$ cat src/rtl/photon_score_aggregator.sv
// Reduces groups of photonic-tile scores to {sum, max, argmax, count} records and buffers them in a show-ahead FIFO.
// Optional build macro PHOTON_AGG_SATURATE_EN: saturating group sum instead of modulo wrap.
module photon_score_aggregator #(
  parameter int KEYS_PER_QUERY = 8,
  parameter int ACC_WIDTH      = 40,
  parameter int FIFO_DEPTH     = 4,
  parameter int IDX_WIDTH      = 3
) (
  input  logic                 clk,
  input  logic                 rst_n,
  input  logic [31:0]          score_in,
  input  logic                 score_valid,
  input  logic                 flush,
  output logic                 out_valid,
  input  logic                 out_ready,
  output logic [ACC_WIDTH-1:0] out_sum,
  output logic [31:0]          out_max,
  output logic [IDX_WIDTH-1:0] out_argmax,
  output logic [IDX_WIDTH:0]   out_count,
  output logic                 credit_ok,
  output logic                 overflow,
  input  logic                 clear_overflow,
  output logic                 dbg_state
);

  localparam int PTR_W = $clog2(FIFO_DEPTH);
  localparam int CNT_W = IDX_WIDTH + 1;

  typedef enum logic {S_IDLE, S_ACCUM} state_t;

  state_t               r_state;
  logic [ACC_WIDTH-1:0] r_sum;
  logic [31:0]          r_max;
  logic [IDX_WIDTH-1:0] r_argmax;
  logic [CNT_W-1:0]     r_count;

  logic [ACC_WIDTH-1:0] r_mem_sum [FIFO_DEPTH];
  logic [31:0]          r_mem_max [FIFO_DEPTH];
  logic [IDX_WIDTH-1:0] r_mem_arg [FIFO_DEPTH];
  logic [CNT_W-1:0]     r_mem_cnt [FIFO_DEPTH];
  logic [PTR_W-1:0]     r_wr_ptr;
  logic [PTR_W-1:0]     r_rd_ptr;
  logic [PTR_W:0]       r_entries;
  logic                 r_credit;
  logic                 r_overflow;

  logic [ACC_WIDTH-1:0] w_sum_add;
  logic [ACC_WIDTH-1:0] w_new_sum;
  logic [31:0]          w_new_max;
  logic [IDX_WIDTH-1:0] w_new_arg;
  logic [CNT_W-1:0]     w_new_count;
  logic                 w_gt;
  logic                 w_commit;
  logic                 w_full;
  logic                 w_pop;
  logic                 w_push;
  logic                 w_drop;
  logic [PTR_W:0]       w_entries_next;

`ifdef PHOTON_AGG_SATURATE_EN
  logic [ACC_WIDTH:0]   w_sum_ext;
  assign w_sum_ext = {1'b0, r_sum} + {{(ACC_WIDTH + 1 - 32){1'b0}}, score_in};
  // Once pinned at all-ones, every further add carries out again, so the sum stays saturated.
  assign w_sum_add = w_sum_ext[ACC_WIDTH] ? {ACC_WIDTH{1'b1}} : w_sum_ext[ACC_WIDTH-1:0];
`else
  assign w_sum_add = r_sum + {{(ACC_WIDTH - 32){1'b0}}, score_in};
`endif

  // In IDLE the accumulator is all zero, so the same update rule also loads the first score.
  assign w_gt        = score_valid && (score_in > r_max);
  assign w_new_sum   = score_valid ? w_sum_add : r_sum;
  assign w_new_max   = w_gt ? score_in : r_max;
  assign w_new_arg   = w_gt ? r_count[IDX_WIDTH-1:0] : r_argmax;
  assign w_new_count = score_valid ? r_count + 1'b1 : r_count;

  assign w_commit = (score_valid && (w_new_count == CNT_W'(KEYS_PER_QUERY))) ||
                    (flush && ((r_count != '0) || score_valid));

  assign w_full = (r_entries == (PTR_W + 1)'(FIFO_DEPTH));
  assign w_pop  = out_valid && out_ready;
  assign w_push = w_commit && (!w_full || w_pop);
  assign w_drop = w_commit && w_full && !w_pop;

  always_comb begin
    w_entries_next = r_entries;
    if (w_push && !w_pop)      w_entries_next = r_entries + 1'b1;
    else if (!w_push && w_pop) w_entries_next = r_entries - 1'b1;
  end

  always_ff @(posedge clk or negedge rst_n) begin
    if (!rst_n) begin
      r_state  <= S_IDLE;
      r_sum    <= '0;
      r_max    <= '0;
      r_argmax <= '0;
      r_count  <= '0;
    end else if (w_commit) begin
      r_state  <= S_IDLE;
      r_sum    <= '0;
      r_max    <= '0;
      r_argmax <= '0;
      r_count  <= '0;
    end else if (score_valid) begin
      r_state  <= S_ACCUM;
      r_sum    <= w_new_sum;
      r_max    <= w_new_max;
      r_argmax <= w_new_arg;
      r_count  <= w_new_count;
    end
  end

  always_ff @(posedge clk or negedge rst_n) begin
    if (!rst_n) begin
      for (int i = 0; i < FIFO_DEPTH; i++) begin
        r_mem_sum[i] <= '0;
        r_mem_max[i] <= '0;
        r_mem_arg[i] <= '0;
        r_mem_cnt[i] <= '0;
      end
      r_wr_ptr   <= '0;
      r_rd_ptr   <= '0;
      r_entries  <= '0;
      r_credit   <= 1'b0;
      r_overflow <= 1'b0;
    end else begin
      if (w_push) begin
        r_mem_sum[r_wr_ptr] <= w_new_sum;
        r_mem_max[r_wr_ptr] <= w_new_max;
        r_mem_arg[r_wr_ptr] <= w_new_arg;
        r_mem_cnt[r_wr_ptr] <= w_new_count;
        r_wr_ptr            <= r_wr_ptr + 1'b1;
      end
      if (w_pop) r_rd_ptr <= r_rd_ptr + 1'b1;
      r_entries <= w_entries_next;
      r_credit  <= (w_entries_next != (PTR_W + 1)'(FIFO_DEPTH));
      // A drop in the same cycle as a clear request leaves the flag set.
      if (w_drop)              r_overflow <= 1'b1;
      else if (clear_overflow) r_overflow <= 1'b0;
    end
  end

  assign out_valid  = (r_entries != '0);
  assign out_sum    = r_mem_sum[r_rd_ptr];
  assign out_max    = r_mem_max[r_rd_ptr];
  assign out_argmax = r_mem_arg[r_rd_ptr];
  assign out_count  = r_mem_cnt[r_rd_ptr];
  assign credit_ok  = r_credit;
  assign overflow   = r_overflow;
  assign dbg_state  = r_state;

endmodule

$ cat config.mk
export PLATFORM = ihp-sg13g2
export DESIGN_NAME = photon_score_aggregator
export DESIGN_NICKNAME = d
export VERILOG_FILES = /design/src/rtl/photon_score_aggregator.sv
export SDC_FILE = /design/constraint.sdc
export NUM_CORES = 1
export LEC_CHECK = 0
export BUFFER_PORTS_ARGS = -buffer_cell sg13g2_buf_4
export CORE_UTILIZATION = 55
export DETAILED_ROUTE_END_ITERATION = 8
export HOLD_SLACK_MARGIN = 0.15
export PLACE_DENSITY_LB_ADDON = 0.15
export SETUP_SLACK_MARGIN = 0.4
export SLEW_MARGIN = 20
export SYNTH_ARGS = -nofsm -noshare
export SYNTH_HDL_FRONTEND = slang
export SYNTH_SLANG_ARGS = --single-unit
$ cat constraint.sdc
create_clock -name clk -period 4 [get_ports clk]
set_clock_uncertainty 0.15 [all_clocks]
set_input_delay 0.4 -clock clk [delete_from_list [all_inputs] [get_ports clk]]
set_output_delay 0.4 -clock clk [all_outputs]
set_load 0.05 [all_outputs]
-- Word level (Yosys, flattened, before mapping)
Index checks and enable logic that the tools add are counted.
- logic and storage cells: 103
- output and inout port bits: 83
- flip-flop bits (word level): 405
- muxes and demuxes: 42
- reduce and logical (&&, ||, !) cells: 20
- add/subtract/negate cells: 6
- magnitude comparators: 4
- bitwise logic cells: 2
- eq/ne operators: 3
- operators with widths (kind ; count):
    $mux W40 ; 6
    $mux W32 ; 6
    $bwmux W160 ; 1
    $bwmux W128 ; 1
    $bmux W40 S2 ; 1
    $demux W40 S2 ; 1
    $bmux W32 S2 ; 1
    $demux W32 S2 ; 1
    $add A40 B32 Y40 ; 1
    $gt A32 B32 Y1 ; 1
    $mux W3 ; 8
    $mux W4 ; 6
    $bwmux W16 ; 1
    $bwmux W12 ; 1
    $logic_and A1 B1 Y1 ; 10
    $bmux W4 S2 ; 1
    $demux W4 S2 ; 1
    $bmux W3 S2 ; 1
    $demux W3 S2 ; 1
    $ge A3 B3 Y1 const B ; 2
    $not A2 Y3 ; 2
    $add A2 B1 Y2 const B ; 2
    $add A4 B1 Y4 const B ; 1
    $eq A4 B4 Y1 const B ; 1
    11 further kinds ; 19

-- Longest topological paths before layout
Gate-level depths: netlist of run 1.
- depth in word-level cells: 11
- gate-level depth with buffers: 15
- depth with buffers taken out: 10

-- Worst setup path after synthesis of run 1
No wires, ideal clock.
- kind: in2reg
- start point: in score_in[26]
- end point: reg r_mem_sum[79] (netlist name)
- slack: 1772 ps
- buffers on the path: 2
- stages: 12
- arrival time: 1955 ps
- cell sequence: buf_4 -> xnor2_1 -> nor4_2 -> nand2b_2 -> nor3_1 -> and4_1 -> nand4_1 -> a21oi_2 -> buf_8 -> nand4_1 -> xnor2_1 -> mux2_1
- word-level cells in the longest chain between the ends: 3
- RTL lines (what ; line ; text):
    start: declaration ; 11 ; input logic [31:0] score_in,
    $add A40 B32 Y40 ; 66 ; assign w_sum_add = r_sum + {{(ACC_WIDTH - 32){1'b0}}, score_in};
    $mux W40 ; 71 ; assign w_new_sum = score_valid ? w_sum_add : r_sum;
    $bwmux W160 ; 127 ; r_mem_sum[r_wr_ptr] <= w_new_sum;
    end signal: indexed assignment ; 127 ;
    end: declaration ; 37 ; logic [ACC_WIDTH-1:0] r_mem_sum [FIFO_DEPTH];
No other way between the ends.
A chain may end at the register's enable or synchronous reset.

-- Worst setup path after layout of run 1
- start point: in score_in[25]
- end point: reg r_mem_max[33] (netlist name)
- word-level cells in the longest chain between the ends: 4
- RTL lines (what ; line ; text):
    $gt A32 B32 Y1 ; 70 ; assign w_gt = score_valid && (score_in > r_max);
    $logic_and A1 B1 Y1 ; 70 ;
    $mux W32 ; 72 ; assign w_new_max = w_gt ? score_in : r_max;
    $bwmux W128 ; 128 ; r_mem_max[r_wr_ptr] <= w_new_max;
    end signal: indexed assignment ; 128 ;
    end: declaration ; 38 ; logic [31:0] r_mem_max [FIFO_DEPTH];
No other way between the ends.

==> results of run 1 <==
==> final cells by class <==
class | count | area share
Sequential cell | 405 | 0.436
Multi-Input combinational cell | 1369 | 0.396
Clock buffer | 66 | 0.0611
Inverter | 50 | 0.00603
Timing Repair Buffer | 426 | 0.101
==> per-layer routing <==
metal   global-route usage  up-vias
Metal1                   -     8107
Metal2               0.271     7674
Metal3               0.171      373
Metal4             0.00150        4
Metal5                   0        -
==> registers in the layout, summed over array words and instances (netlist names) <==
| register | flops |
|---|---|
| r_argmax | 3 |
| r_count | 4 |
| r_entries | 3 |
| dbg_state | 1 |
| r_mem_sum | 160 |
| overflow | 1 |
| r_rd_ptr | 2 |
| r_mem_max | 128 |
| credit_ok | 1 |
| r_mem_cnt | 16 |
| r_sum | 40 |
| r_wr_ptr | 2 |
| r_mem_arg | 12 |
| r_max | 32 |
==> worst register-to-register path, delay by kind of cell, from the launching register on <==
family                 cells  stage delay (ns)
buffers and inverters      3             0.65
AND/OR/NAND/NOR            2             0.20
multiplexers               2             0.36
flip-flops                 1             0.20
AO/OA/AOI/OAI              6             1.05
==> worst min-delay path by stage <==
stage / to / start / slack [ns]
2_1_floorplan: r_mem_cnt[10] / r_mem_cnt[10] / 0.11
3_3_place_gp: r_mem_sum[94] / r_mem_sum[94] / 0.12
3_5_place_dp: r_mem_sum[47] / r_mem_sum[47] / 0.13
4_1_cts: r_mem_sum[128] / r_mem_sum[128] / 0.15
5_1_grt: r_mem_sum[128] / r_mem_sum[128] / 0.17
6_report: r_mem_sum[82] / r_mem_sum[82] / 0.14
==> per-stage QoR <==
step / setup WS, ns / utilization / total power, uW / cells
after detailed placement: 0.885 / 0.575 / 14300 / 2186
after CTS: 0.907 / 0.628 / 17900 / 2316
final: 0.920 / 0.628 / 17800 / 2316
after floorplan: 1.77 / - / 12500 / 2054
after global routing: 0.723 / 0.628 / 18500 / 2316
after global placement: 0.896 / 0.575 / 14200 / 2186
==> cell families (layout without fill, tap and decap cells) <==
logic type / after synthesis / count (layout) / synth area share
simple gates: 552 / 552 / 0.120
compound gates: 361 / 361 / 0.0920
flops: 405 / 405 / 0.493
xor+xnor: 101 / 101 / 0.0364
mux: 355 / 355 / 0.199
buf+inv: 280 / 542 / 0.0594
==> report_power, final <==
group / internal (uW) / switching (uW) / total, uW
clock network: 2200 / 1200 / 3400
registers: 7620 / 634 / 8250
logic: 2970 / 3180 / 6150
==> cells in the final DEF (no fill, tap or decap), types with 24 or more instances in the layout <==
| master | Yosys | routed |
|---|---|---|
| a21oi_1 | 77 | 77 |
| dfrbpq_1 | 405 | 405 |
| and2_1 | 53 | 53 |
| inv_1 | 49 | 49 |
| mux4_1 | 79 | 79 |
| nor2_1 | 96 | 96 |
| xor2_1 | 34 | 34 |
| nand2_1 | 174 | 174 |
| dlygate4sd3_1 | 0 | 64 |
| o21ai_1 | 173 | 173 |
| nand3_1 | 41 | 41 |
| buf_1 | 150 | 229 |
| mux2_1 | 276 | 276 |
| nand2b_1 | 29 | 29 |
| xnor2_1 | 67 | 67 |
| buf_16 | 2 | 56 |
| buf_4 | 23 | 121 |
| nor3_1 | 33 | 33 |
| a21o_1 | 74 | 74 |
| a221oi_1 | 24 | 24 |
| nand4_1 | 25 | 25 |
==> flow_summary.toml, run 1 <==
[run_status]
status = "complete, no violations"

[routing]
vias_per_cell = 6.98
dr_wl_metal4_mm = 2.32
drc = 0
wirelength_mm = 78.1
drtIter0Drc = 881
routed.top_layer = "Metal5"
wl_metal2_mm = 41.3
ant_nets = 0
avgRoutedWirePerCell_um = 33.7
wl_metal3_mm = 34.5
dr.pass1.iters = 5
num_vias = 16200

[final_layout]
layout.nets = 2350
final_area_mm2 = 0.0455
syn2layout_area_growth_pct = 13.0
antenna_cells = 0
fill_cells = 3394
drive_above_1_share = 0.0894
ff_latch_area_mm2 = 0.0198
multiInputGateArea_mm2 = 0.0180

[worst_setup_path]
worstPathArrival_ns = 3.16
rr_worst_depth = 13
path_max_fanout = 8
crit_end = "r_mem_max[33]"
cp_data_required_time_ns = 4.08
crit_slowest_cell = "dlygate4sd3_1"
path_cells = "dlygate4sd3_1, buf_4, inv_1, a221oi_1, a22oi_1, o21ai_1, a21o_1, a22oi_1, a22oi_1, nand2_1, buf_1, buf_1, buf_1, mux2_1, mux2_1"
rr_endpoint = "r_mem_max[33]"
cp-end-kind = "flip-flop"
path_buf_inv = 6
critPathTopFamily = "buffers and inverters"
critical-path-max-stage-delay_ns = 0.37
cp.depth = 15
timing.rr.start = "r_max[26]"
r2r_slack_ns = 1.27
critical_path_class = "in2reg"
crit_start = "score_in[25]"
worstSetupStartpointType = "input pin"

[synth]
synth_commonest_cells = "dfrbpq_1 (405), mux2_1 (276), nand2_1 (174), o21ai_1 (173), buf_1 (150)"
ys_top_cells_by_area = "dfrbpq_1 (49%), mux2_1 (12%), mux4_1 (7.5%), o21ai_1 (3.9%), nand2_1 (3.1%)"
syn-num-nets = 2092
syn_inst = 2054
post-synth-top-count-cell = "dfrbpq_1"
synth.avg_cell_area_um2 = 19.6
synth_flop_cell = "dfrbpq_1"
synth_top_cell_area_share = 0.493
ys_ff_latch = 405
synth_cell_types = 37
synth_area_mm2 = 0.0402
ys_seq_area_frac = 0.493
yosysTopAreaCell = "dfrbpq_1"
yosysWarnings = 1

[sta]
final.setup.tns_ns = 0
fmax_mhz = 325
holdWs_ns = 0.143
drv_fanout = 0
final-hold-violation-count = 0
final_max_slew_viol_count = 0
setup_violations = 0
rsz0062_at_grt = "false"
worstMarginPinSlew_ns = 0.530
maxSlewHeadroom = 0.789
period_needed_ns = 3.08
fin_crit_sh = 0.770

[floorplan]
io-pin-count = 121
rows = 71
die_x_um = 305
die_area_mm2 = 0.0933
nWellTaps = 0
start_util = 0.556
die_h_um = 305
design.core.area_mm2 = 0.0724

[global_routing]
grt_use_total = 0.108
grt_first_pass_wirelength_mm = 121
grt_antenna_before_repair = 0
grt_pass1_vias = 16800
grt_overflow = 0
grt_max_degree = 9

[clock_network]
cts_tree = "done"
cts_hold_buffers = 64
numCtsBuffers = 60
path_clk_slew_ns = 0.03
clk_path_buf_depth = 3
postCtsSetupRepairBufs = 0
clk_latency_ns = 0.36
cts_sinks = 405
root_buffer = "buf_8"
ctsHtreeMaxLevel = 3
ctsResizeCount = 0

[placement]
dp_hpwl_mm = 58.8
gp_congestion = 0.485
placedInstanceArea_mm2 = 0.0416
portBuffers = 120

[power]
ir_drop_v = 0.00585
leakage_uw = 2.03
powerDensity_mw_per_mm2 = 392

[flow_run]
cap_violations = 0

[min_path]
hold_depth = 2
hp-class = "reg2reg"
Power figures use the tool's default switching activity.
==> run 2, diff against run 1 <==
--- a/config.mk
+++ b/config.mk
@@ -5,6 +5,7 @@
 export SDC_FILE = /design/constraint.sdc
 export NUM_CORES = 1
 export LEC_CHECK = 0
+export ABC_AREA = 1
 export BUFFER_PORTS_ARGS = -buffer_cell sg13g2_buf_4
 export CORE_UTILIZATION = 55
 export DETAILED_ROUTE_END_ITERATION = 8
==> constraint.sdc (replaced) <==
create_clock -name clk -period 2.99 [get_ports clk]
set_clock_uncertainty 0.15 [all_clocks]
set_input_delay 0.299 -clock clk [delete_from_list [all_inputs] [get_ports clk]]
set_output_delay 0.299 -clock clk [all_outputs]
set_load 0.05 [all_outputs]
==> flow_summary.toml, run 2 <==
[run_status]
status = "complete, no violations"

[final_layout]
top_register = "r_mem_sum"
antenna_cells = 0
ff_latch_area_mm2 = 0.0198
fin_cells = 2827
multiInputGateArea_mm2 = 0.0148
layout.nets = 2861
fill_cells = 3317
syn2layout_area_growth_pct = 17.9
reg_top3 = "r_mem_sum: 160 flops, r_mem_max: 128 flops, r_sum: 40 flops"
largest_reg_flops = 160
final_common_cell = "a21oi_1"
drive_above_1_share = 0.128
final_cell_mix = "a21oi_1 (459), nor2_1 (438), dfrbpq_1 (401)"

[sta]
period_needed_ns = 2.76
final.setup.tns_ns = 0
maxSlewHeadroom = 0.843
setup_violations = 0
rsz0062_at_grt = "true"
worstMarginPinSlew_ns = 0.394
final-hold-violation-count = 0
fin_crit_sh = 0.923
final_max_slew_viol_count = 0
fmax_mhz = 362
drv_fanout = 0

[global_routing]
grt_use_total = 0.115
grt_first_pass_wirelength_mm = 119
grt_overflow = 0
grt_pass1_vias = 17700
grt_antenna_before_repair = 0
grt_max_degree = 9

[worst_setup_path]
critical_path_class = "reg2reg"
worstSetupStartpointType = "flip-flop"
crit_slowest_cell = "dfrbpq_2"
cp_data_required_time_ns = 3.07
crit_path_frequent_cell = "buf_1"
cp-end-kind = "flip-flop"
timing.rr.start = "r_sum[0]"
rr_endpoint = "r_mem_sum[123]"
critical-path-max-stage-delay_ns = 0.19
path_max_fanout = 5
r2r_slack_ns = 0.23
rr_worst_depth = 31
worstPathArrival_ns = 2.84

[synth]
yosysTopAreaCell = "dfrbpq_1"
syn_inst = 2449
ys_seq_area_frac = 0.539
yosysWarnings = 1
synth.avg_cell_area_um2 = 15.0
synth_cell_types = 32
ys_top_cells_by_area = "dfrbpq_1 (54%), a21oi_1 (12%), nor2_1 (8.8%), nand2_1 (6.9%), buf_1 (4.0%)"
synth_top_cell_area_share = 0.539
post-synth-top-count-cell = "a21oi_1"
synth_commonest_cells = "a21oi_1 (494), nor2_1 (444), dfrbpq_1 (405), nand2_1 (348), buf_1 (205)"
synth_flop_cell = "dfrbpq_1"
synth_area_mm2 = 0.0368
ys_ff_latch = 405
syn-num-nets = 2487

[clock_network]
path_clk_slew_ns = 0.03
root_buffer = "buf_8"
ctsHtreeMaxLevel = 3
clk_path_buf_depth = 3
clk_latency_ns = 0.35
cts_tree = "done"
numCtsBuffers = 60
cts_sinks = 405

[routing]
drtIter0Drc = 1067
dr_wl_metal4_mm = 2.91
vias_per_cell = 6.37
ant_nets = 0
wl_metal2_mm = 40.2
num_vias = 18000
wl_metal3_mm = 34.3
avgRoutedWirePerCell_um = 27.4
drc = 0
dr.pass1.iters = 5
wirelength_mm = 77.4

[floorplan]
rows = 68
start_util = 0.555
die_area_mm2 = 0.0863
io-pin-count = 121
die_x_um = 294
die_h_um = 294
design.core.area_mm2 = 0.0664
nWellTaps = 0

[min_path]
hp-class = "reg2reg"
hold_depth = 2
whs_endpoint = "r_mem_sum[34]"
min_from = "r_mem_sum[34]"

[placement]
gp_congestion = 0.481
dp_hpwl_mm = 58.2
dpl.cell_count = 2637
portBuffers = 120

[power]
leakage_uw = 1.72
ir_drop_v = 0.0109
powerDensity_mw_per_mm2 = 564

[flow_run]
cap_violations = 0
[run 2: through the flow]
step | utilization | setup slack (ns) | hold WS [ns] | instance area [um2] | total power [uW]
floorplan | - | 0.446 | 0.122 | 36800 | 16600
global placement | 0.587 | 0.140 | 0.135 | 39000 | 19400
detailed placement | 0.587 | 0.0616 | 0.137 | 39000 | 19600
CTS | 0.637 | 0.403 | 0.150 | 42300 | 24200
global route | 0.654 | 0.0919 | 0.151 | 43400 | 25700
finish | 0.654 | 0.230 | 0.146 | 43400 | 24500
[run 2: logic make-up (layout without fill, tap and decap cells)]
kind of cell              Yosys count  count (layout)  share of synthesized area
buffers and inverters             357             735                     0.0685
DFF                               405             405                      0.539
xor gates and xnor gates           28              28                     0.0110
muxes                               9               9                    0.00444
AOI/OAI and AO/OA                 679             679                      0.173
and+or+nand+nor                   971             971                      0.204
[run 2: critical path, delay by kind of cell (launching register included)]
kind | cells | cell delay, ns
buffers and inverters | 24 | 1.68
DFF | 1 | 0.19
and+or+nand+nor | 4 | 0.29
AOI/OAI and AO/OA | 3 | 0.31
[run 2: repair_timing]
action / in CTS / in global routing
pin swaps: 8 / 47
setup buffers: 39 / 55
endpoints found under the hold margin: 19 / 46
setup endpoints to repair: 60 / 282
gates resized for setup: 3 / 86
hold buffers: 14 / 16
[run 2: metal layers]
metal   up-vias  track usage  share of wire
Metal1     9137            -              -
Metal2     8421        0.278           0.52
Metal3      458        0.188           0.44
Metal4        2      0.00228          0.038
Metal5        -            0       0.000039
[run 2: worst max-delay path by stage]
stage,start,end,slack [ns],cells after the start
6_report,r_sum[0],r_mem_sum[123],0.23,31
3_3_place_gp,score_in[0],r_mem_sum[155],0.14,30
3_5_place_dp,score_in[0],r_mem_sum[118],0.06,30
2_1_floorplan,score_in[0],r_sum[34],0.45,32
4_1_cts,r_sum[0],r_mem_sum[118],0.40,30
5_1_grt,r_sum[0],r_mem_sum[3],0.09,31
[run 2: cell type report]
cell class / instances / area share
Clock buffer: 66 / 0.0640
Inverter: 129 / 0.0163
Multi-Input combinational cell: 1687 / 0.340
Sequential cell: 405 / 0.457
Timing Repair Buffer: 540 / 0.122
[run 2: power breakdown]
| group | switching (uW) | internal (uW) | total, uW |
|---|---|---|---|
| registers | 811 | 10500 | 11300 |
| logic | 5590 | 3040 | 8630 |
| clock network | 1580 | 2940 | 4530 |
| total | 7990 | 16500 | 24500 |
